**config.mk**
```make
export PLATFORM = asap7
export DESIGN_NAME = asp_op_executor
export DESIGN_NICKNAME = d
export VERILOG_FILES = /design/src/rtl/asp_pkg.sv /design/src/rtl/asp_stall_timer.sv /design/src/rtl/asp_op_executor.sv
export SDC_FILE = /design/constraint.sdc
export NUM_CORES = 1
export LEC_CHECK = 0
export BUFFER_PORTS_ARGS = -buffer_cell BUFx2_ASAP7_75t_R
export CAP_MARGIN = 15
export CORE_MARGIN = 1.5
export CORE_UTILIZATION = 45
export CORNER = BC
export DETAILED_ROUTE_END_ITERATION = 10
export GPL_TIMING_DRIVEN = 0
export HOLD_SLACK_MARGIN = 12.0
export PLACE_DENSITY = 0.84
export SYNTH_ARGS = -nofsm -noshare
export SYNTH_HDL_FRONTEND = slang
export SYNTH_SLANG_ARGS = --single-unit
```
**constraint.sdc**
```tcl
# times in ps, capacitances in fF
create_clock -name clk -period 560 [get_ports clk]
set_clock_uncertainty 15 [all_clocks]
set_input_delay 112 -clock clk [delete_from_list [all_inputs] [get_ports clk]]
set_output_delay 112 -clock clk [all_outputs]
set_load 2 [all_outputs]
```
**src/rtl/asp_pkg.sv**
```systemverilog
// asp_pkg: opcode constants shared with the control unit and the executor state encoding.
// Also holds the saturating 16-bit increment used by the alert counter.
package asp_pkg;

    localparam logic [1:0] OP_NOP = 2'b00;
    localparam logic [1:0] OP_TXE = 2'b01;
    localparam logic [1:0] OP_RXA = 2'b10;
    localparam logic [1:0] OP_LOG = 2'b11;

    typedef enum logic [2:0] {
        ST_IDLE,
        ST_TX,
        ST_RX,
        ST_LOG,
        ST_CHK,
        ST_DONE
    } exec_state_t;

    function automatic logic [15:0] sat_inc16(input logic [15:0] value);
        return (value == 16'hFFFF) ? value : value + 16'd1;
    endfunction

endpackage

```
**src/rtl/asp_stall_timer.sv**
```systemverilog
// asp_stall_timer: counts consecutive stall cycles; expired flags the TIMEOUT_CYC-th one.
// clear has priority over enable and returns the count to zero.
module asp_stall_timer #(
    parameter int unsigned TIMEOUT_CYC = 255
) (
    input  logic clk,
    input  logic reset,
    input  logic clear,
    input  logic enable,
    output logic expired
);

    localparam int unsigned TW = (TIMEOUT_CYC > 1) ? $clog2(TIMEOUT_CYC) : 1;

    logic [TW-1:0] count;

    // count holds the number of stall cycles already seen, so the current one is count+1
    assign expired = enable && (count == TW'(TIMEOUT_CYC - 1));

    always_ff @(posedge clk or posedge reset) begin
        if (reset) begin
            count <= '0;
        end else if (clear) begin
            count <= '0;
        end else if (enable && !expired) begin
            count <= count + 1'b1;
        end
    end

endmodule

```
**src/rtl/asp_op_executor.sv**
```systemverilog
// asp_op_executor: runs TXE/RXA bursts with XOR pass-through and LOG alert counting.
// Define ASP_CHECKSUM_EN to append a running-XOR checksum word to every burst.
module asp_op_executor
    import asp_pkg::*;
#(
    parameter int unsigned       DATA_W      = 32,
    parameter int unsigned       BURST_LEN   = 4,
    parameter logic [DATA_W-1:0] KEY         = 32'hA5A5_5A5A,
    parameter int unsigned       TIMEOUT_CYC = 255
) (
    input  logic              clk,
    input  logic              reset,
    input  logic [1:0]        opcode_in,
    input  logic [DATA_W-1:0] host_data_in,
    input  logic              host_valid_in,
    output logic              host_ready_out,
    output logic [DATA_W-1:0] net_tx_data_out,
    output logic              net_tx_valid_out,
    input  logic              net_tx_ready_in,
    input  logic [DATA_W-1:0] net_rx_data_in,
    input  logic              net_rx_valid_in,
    output logic              net_rx_ready_out,
    output logic [DATA_W-1:0] host_rx_data_out,
    output logic              host_rx_valid_out,
    input  logic              host_rx_ready_in,
    output logic [15:0]       log_count_out,
    output logic              busy_out,
    output logic              done_out,
    output logic              err_out
);

    localparam int unsigned CW = (BURST_LEN > 1) ? $clog2(BURST_LEN) : 1;

`ifdef ASP_CHECKSUM_EN
    localparam exec_state_t BURST_END = ST_CHK;
`else
    localparam exec_state_t BURST_END = ST_DONE;
`endif

    exec_state_t   state;
    logic [CW-1:0] wcnt;
    logic [15:0]   log_count;
    logic          tx_xfer;
    logic          rx_xfer;
    logic          xfer;
    logic          active;
    logic          last_word;
    logic          stall_clear;
    logic          stall_en;
    logic          expired;

`ifdef ASP_CHECKSUM_EN
    logic              chk_rx;
    logic [DATA_W-1:0] sum;
    logic              chk_xfer;
    logic              chk_ok;
`endif

    always_comb begin
        tx_xfer   = (state == ST_TX) && host_valid_in && net_tx_ready_in;
        rx_xfer   = (state == ST_RX) && net_rx_valid_in && host_rx_ready_in;
        last_word = (wcnt == CW'(BURST_LEN - 1));
        active    = (state == ST_TX) || (state == ST_RX);
        xfer      = tx_xfer || rx_xfer;
`ifdef ASP_CHECKSUM_EN
        chk_xfer  = (state == ST_CHK) && (chk_rx ? net_rx_valid_in : net_tx_ready_in);
        chk_ok    = !chk_rx || ((net_rx_data_in ^ KEY) == sum);
        active    = active || (state == ST_CHK);
        xfer      = xfer || chk_xfer;
`endif
    end

    // Idle states hold the timer clear, so every TX/RX entry starts from zero
    assign stall_clear = !active || xfer;
    assign stall_en    = active && !xfer;

    asp_stall_timer #(
        .TIMEOUT_CYC(TIMEOUT_CYC)
    ) u_stall_timer (
        .clk    (clk),
        .reset  (reset),
        .clear  (stall_clear),
        .enable (stall_en),
        .expired(expired)
    );

    always_comb begin
        host_ready_out    = (state == ST_TX) && net_tx_ready_in;
        net_tx_valid_out  = (state == ST_TX) && host_valid_in;
        net_tx_data_out   = (state == ST_TX) ? (host_data_in ^ KEY) : '0;
        net_rx_ready_out  = (state == ST_RX) && host_rx_ready_in;
        host_rx_valid_out = (state == ST_RX) && net_rx_valid_in;
        host_rx_data_out  = (state == ST_RX) ? (net_rx_data_in ^ KEY) : '0;
        err_out           = expired;
`ifdef ASP_CHECKSUM_EN
        if (state == ST_CHK) begin
            if (chk_rx) begin
                net_rx_ready_out = 1'b1;
            end else begin
                net_tx_valid_out = 1'b1;
                net_tx_data_out  = sum ^ KEY;
            end
        end
        err_out = expired || (chk_xfer && !chk_ok);
`endif
    end

    assign done_out      = (state == ST_DONE);
    assign busy_out      = (state != ST_IDLE);
    assign log_count_out = log_count;

    always_ff @(posedge clk or posedge reset) begin
        if (reset) begin
            state     <= ST_IDLE;
            wcnt      <= '0;
            log_count <= '0;
`ifdef ASP_CHECKSUM_EN
            chk_rx    <= 1'b0;
            sum       <= '0;
`endif
        end else begin
            case (state)
                ST_IDLE: begin
                    wcnt <= '0;
                    case (opcode_in)
                        OP_TXE: begin
                            state <= ST_TX;
`ifdef ASP_CHECKSUM_EN
                            chk_rx <= 1'b0;
                            sum    <= '0;
`endif
                        end
                        OP_RXA: begin
                            state <= ST_RX;
`ifdef ASP_CHECKSUM_EN
                            chk_rx <= 1'b1;
                            sum    <= '0;
`endif
                        end
                        OP_LOG:  state <= ST_LOG;
                        default: state <= ST_IDLE;
                    endcase
                end
                ST_TX, ST_RX: begin
                    if (expired) begin
                        state <= ST_IDLE;
                    end else if (xfer) begin
`ifdef ASP_CHECKSUM_EN
                        sum <= sum ^ (tx_xfer ? host_data_in : (net_rx_data_in ^ KEY));
`endif
                        if (last_word) begin
                            wcnt  <= '0;
                            state <= BURST_END;
                        end else begin
                            wcnt <= wcnt + 1'b1;
                        end
                    end
                end
`ifdef ASP_CHECKSUM_EN
                ST_CHK: begin
                    if (expired) begin
                        state <= ST_IDLE;
                    end else if (chk_xfer) begin
                        state <= chk_ok ? ST_DONE : ST_IDLE;
                    end
                end
`endif
                ST_LOG: begin
                    log_count <= sat_inc16(log_count);
                    state     <= ST_DONE;
                end
                ST_DONE: state <= ST_IDLE;
                default: state <= ST_IDLE;
            endcase
        end
    end

endmodule

```
; ---- Word-level counts from Yosys, hierarchy flattened
; Index checks and enable logic that the tools add are counted.
[op_classes]
addsub = 3
multipliers = 0
div_mod_pow = 0
order_cmp = 0
eq_ne = 14
n_shift = 0
muxes = 13
bitwise_logic = 3
n_reduce_logical = 23
[op_table]
columns = operator, count
row1 = 32-bit 2-to-1 mux, 2
row2 = 16-bit inverter, 2
row3 = "16-bit by 1-bit adder with 16-bit output, second input constant", 1
row4 = "16-bit == test, second input constant", 1
row5 = 8-bit 2-to-1 mux, 2
row6 = 1-bit logical AND, 9
row7 = 3-bit 2-to-1 mux, 3
row8 = 3-bit case mux with 3 select lines, 1
row9 = "8-bit by 1-bit adder with 8-bit output, second input constant", 1
row10 = "8-bit == test, second input constant", 1
row11 = "2-bit == test, second input constant", 3
row12 = "3-bit by 2-bit == test with 1-bit output, second input constant", 2
row13 = 2-bit 2-to-1 mux, 3
row14 = "3-bit by 2-bit != test with 1-bit output, second input constant", 2
row15 = 2-bit case mux with 3 select lines, 1
row16 = "2-bit != test, second input constant", 2
row17 = 2-bit case mux with 2 select lines, 1
row18 = 2-bit AND reduction, 2
row19 = 2-bit nonzero test, 2
row20 = "3-bit by 1-bit == test with 1-bit output, second input constant", 1
row21 = "3-bit == test, second input constant", 1
row22 = 1-bit logical NOT, 3
row23 = 3-bit logical NOT, 1
row24 = 1-bit logical OR, 3
row25 = 6 further kinds, 6
[totals]
register_bits = 29
latch_bits = 0
ramBits = 0
romBits = 0
input_bits = 72
output_inout_bits = 87
wordCells = 60
mem_count = 0

; ---- Logic depth before layout (Yosys ltp)
[depth]
depth_word = 11
ltp_mapped = 7
depth_no_buf = 5

; ---- Hierarchy
; A second synthesis with hierarchy kept.
[unflattened]
hier_cells = 238
area_unflattened_um2 = 30.049
[by_module_without_submodules]
columns = mod, instances, cells_per_inst, area_per_inst_um2, seq_area_each_um2
row1 = asp_op_executor, 1, 198, 24.057, 7.961
row2 = asp_stall_timer, 1, 40, 5.992, 3.033

; ---- Worst setup path after synthesis
; Ideal clock, no wire load.
[synth_path]
path_kind = input port to output port
startpoint = input host_valid_in
endpoint = output err_out
arrival_ps = 209.5
required_time_ps = 433.0
slack_ps = 223.5
path_stages = 3
path_buffers = 0
path_cell_list = AND4x2 > AOI221x1 > AND2x2
[synth_via]
elab_chain_cells = 6
[synth_lines]
columns = item, line
row1 = "start, declared", asp_op_executor.sv:15  ; input logic host_valid_in,
row2 = 1-bit logical AND (2 in a row), asp_op_executor.sv:60  ; tx_xfer = (state == ST_TX) && host_valid_in && net_tx_ready_in;
row3 = 1-bit logical OR, asp_op_executor.sv:64  ; xfer = tx_xfer || rx_xfer;
row4 = 1-bit logical NOT, asp_op_executor.sv:75  ; assign stall_en = active && !xfer;
row5 = 1-bit logical AND, asp_op_executor.sv:75
row6 = 1-bit logical AND, asp_stall_timer.sv:18  ; assign expired = enable && (count == TW'(TIMEOUT_CYC - 1));
row7 = "end, declared", asp_op_executor.sv:29  ; output logic err_out
; No other way between the ends.

; ---- Worst setup path in the final report
[layout_path]
startpoint = input net_rx_valid_in
endpoint = output err_out
[layout_via]
elab_chain_cells = 6
[layout_lines]
columns = item, line
row1 = "start, declared", asp_op_executor.sv:21  ; input logic net_rx_valid_in,
row2 = 1-bit logical AND (2 in a row), asp_op_executor.sv:61  ; rx_xfer = (state == ST_RX) && net_rx_valid_in && host_rx_ready_in;
row3 = 1-bit logical OR, asp_op_executor.sv:64
row4 = 1-bit logical NOT, asp_op_executor.sv:75
row5 = 1-bit logical AND, asp_op_executor.sv:75
row6 = 1-bit logical AND, asp_stall_timer.sv:18
; No other way between the ends.

==> impl_metrics.csv <==
group,metric,value,unit
power_and_ir_drop,p_sw_share,44.15,%
worst_setup_path,worstPathRequired,433,ps
worst_setup_path,cp-startpoint,"net_rx_valid_in",
timing,relSlewSlack,44.14,%
global_route,grt_use_m2,18.77,%
clocking,cts_tree,"done",
final_layout,synthToLayoutAreaGrowth,52.08,%
global_route,grt_max_degree,30,
power_and_ir_drop,power.share.sequential,19.2,%
synthesis,synth.ff_latch_count,29,
synthesis,synth_seq_area_share,37.33,%
die,io_pins,159,
global_route,gr-usage-m3,15.77,%
worst_setup_path,cp_common_cell,"BUFx2",
die,die_w,11.09,um
die,die-area,123.0,um2
detailed_routing,post-route-drc-count,0,
global_route,first_global_vias,2564,
clocking,cts_made_buffers,5,
power_and_ir_drop,p_leak,0.02483,uW
timing,setup-tns-final,0,ps
worst_setup_path,ff2ff_path_depth,5,
final_layout,antenna-diode-count,0,
status,outcome,"finished, final reports clean",
clocking,htree_levels,2,
timing,setup_viol_count_final,0,
global_route,grtUsagem4,5.258,%
global_route,gr-total-overflow,0,
detailed_routing,drt-wirelength-per-cell,1.893,um
global_route,gr-usage-all-layers,8.706,%
global_route,grt.busiest_layer,"M2",
power_and_ir_drop,power_switching,203.9,uW
final_layout,mostFrequentLayoutCells,"169 x BUFx2, 43 x AND2x2, 37 x NOR2x1",
final_layout,fillers,386,
detailed_routing,first_iter_violations,37,
final_layout,drive_gt1_share,58.10,%
place,io_buffers,158,
timing,maxSlewViolCount,0,
worst_setup_path,slowest_stage,"AOI221x1",
detailed_routing,dr_total_vias,2696,
worst_setup_path,critPathArrivalTime,240,ps
synthesis,synth_warnings,1,
job,maxCapViolations,0,
power_and_ir_drop,clock_power_share,14.0,%
clocking,cts-root-buf,"BUFx2",
synthesis,avgSynthCellArea,0.1303,um2
worst_setup_path,worstSetupEndpointType,"output port",
clocking,clk_pin_slew,19,ps
timing,fin_crit,367.5,ps
die,die_h,11.09,um
clocking,insertion_delay,37,ps
die,core-area,63.00,um2
detailed_routing,routed_wl,905,um
power_and_ir_drop,comb_power_share,66.8,%
detailed_routing,drtAntennaViolNets,0,
timing,max_freq,2721,MHz
worst_setup_path,rrSetupSlack,323,ps
min_path,hp-class,"flop to flop",
worst_setup_path,crit_type,"input pin to output port",
clocking,clockBufferDepth,2,
detailed_routing,avgViaCountPerCell,5.640,
timing,finalHoldViolCount,0,
place,dp_hpwl,803.8,um
die,rows,29,
worst_setup_path,crit_path_end,"err_out",
worst_setup_path,critPathMaxFanout,10,
final_layout,fin_area,44.79,um2
timing,post-route-period-util,65.62,%
power_and_ir_drop,ir_drop,2.728,mV
clocking,ctsResizeCount,0,
clocking,cts_setup_buffers,0,
detailed_routing,first_pass_iters,2,
power_and_ir_drop,power.density,10310,mW/mm2
worst_setup_path,cp_cell_sequence,"BUFx2, AND5x1, AOI221x1, AND2x2, BUFx2",
place,placed_area,43.89,um2
worst_setup_path,r2r_end,"log_count_out[9]",
final_layout,fin_nets,491,
synthesis,ys_types,34,
timing,rsz0062_at_grt,"no",
final_layout,layout_commonest_cell,"BUFx2",
synthesis,synth_cells,226,
power_and_ir_drop,internal_power,258.0,uW
die,start_util,46.75,%
clocking,hold_buffers,0,
worst_setup_path,slowest_delay,35,ps
worst_setup_path,worstSetupStartpointType,"input pin",
synthesis,synth_area,29.45,um2
worst_setup_path,rr_startpoint,"log_count_out[13]",
place,gp_congestion,0.5468,
clocking,clkSinkCount,29,
global_route,grt_pass1_wl,1366,um
timing,worst_pin_slew,178.7,ps
cell type report:
cell class              count  area [um2]  share of cell area (%)
repair buffers            158       11.52                   25.72
flip-flops and latches     29       10.99                   24.54
plain buffers              10       1.035                   2.311
well taps                  58       1.691                   3.776
multi-input cells         161       16.23                   36.23
inverters                  25       1.152                   2.572
tie cells                  29       1.268                   2.832
clock buffers               8      0.9040                   2.018
sequential cells by signal, indices dropped and copies added, names as in the netlist:
| register | count |
|---|---|
| wcnt | 2 |
| state | 3 |
| u_stall_timer.count | 8 |
| log_count_out | 16 |
Yosys cell counts (all sizes together):
library cell | number | share of area (%)
NOR2 | 37 | 11
AOI22 | 1 | 0.50
AOI211 | 1 | 0.59
OAI22 | 1 | 0.50
BUF | 10 | 3.5
OR5 | 4 | 1.6
AND2 | 43 | 13
OAI21 | 5 | 2.0
NOR3 | 1 | 0.54
OR3 | 12 | 3.6
OR2 | 5 | 1.5
TIEHI | 1 | 0.15
AND3 | 9 | 2.7
OA211 | 1 | 0.40
INV | 25 | 3.9
OA21 | 3 | 1.0
AND5 | 2 | 0.79
AO21 | 3 | 0.89
NAND2 | 10 | 3.2
DFFASRHQN | 29 | 37
NAND3 | 1 | 0.99
AOI221 | 1 | 0.69
XNOR2 | 9 | 5.0
XOR2 | 2 | 1.1
AND4 | 1 | 0.40
AO22 | 2 | 0.99
OR4 | 6 | 2.1
AOI21 | 1 | 0.40
power by group through the flow:
stage | combinational (uW) | sequential (uW) | clock (uW)
final | 308 | 88.7 | 64.8
after CTS | 312 | 88.8 | 65.5
after global routing | 323 | 89.8 | 67.6
after floorplan | 215 | 88.7 | 0
after global placement | 308 | 90.1 | 0
after detailed placement | 311 | 90.6 | 0
metrics by stage:
step	hold slack, ps	cells	power [uW]	util [%]	setup slack (ps)
2_1_floorplan	26.30	254	303.7	-	223.5
3_3_place_gp	28.44	470	397.9	69.66	192.6
3_5_place_dp	29.01	470	401.9	69.66	193.4
4_1_cts	28.92	478	466.1	71.09	193.1
5_1_grt	30.67	478	480.7	71.09	187.6
6_report	28.77	478	461.9	71.09	192.5
kinds of logic after synthesis:
kind of cell | Yosys count | share of synthesized area (%)
buf+inv | 35 | 7.426
simple gates | 131 | 41.04
xor+xnor | 11 | 6.089
other cells | 1 | 0.1485
compound gates | 19 | 7.970
flops | 29 | 37.33
critical path, delay by kind of cell:
family	cells	cell delay [ps]
AOI/OAI and AO/OA	1	35
buffers and inverters	2	27
and+or+nand+nor	2	64
worst min-delay path by stage:
stage / startpoint / depth (start not counted) / slack (ps) / to
global route: log_count_out[15] / 1 / 31 / log_count_out[15]
floorplan: log_count_out[15] / 1 / 26 / log_count_out[15]
global placement: log_count_out[15] / 1 / 28 / log_count_out[15]
detailed placement: log_count_out[15] / 1 / 29 / log_count_out[15]
finish: log_count_out[15] / 1 / 29 / log_count_out[15]
CTS: log_count_out[15] / 1 / 29 / log_count_out[15]
layer usage:
metal | vias to the layer above | routed length, um | share of wire [%]
M1 | 1076 | - | -
M2 | 1348 | 338 | 37
M3 | 214 | 377 | 42
M4 | 58 | 144 | 16
M5 | 0 | 44 | 4.9
M6 | 0 | 0 | 0
M7 | - | 0 | 0
No activity file was read; power rests on OpenSTA's default activity.
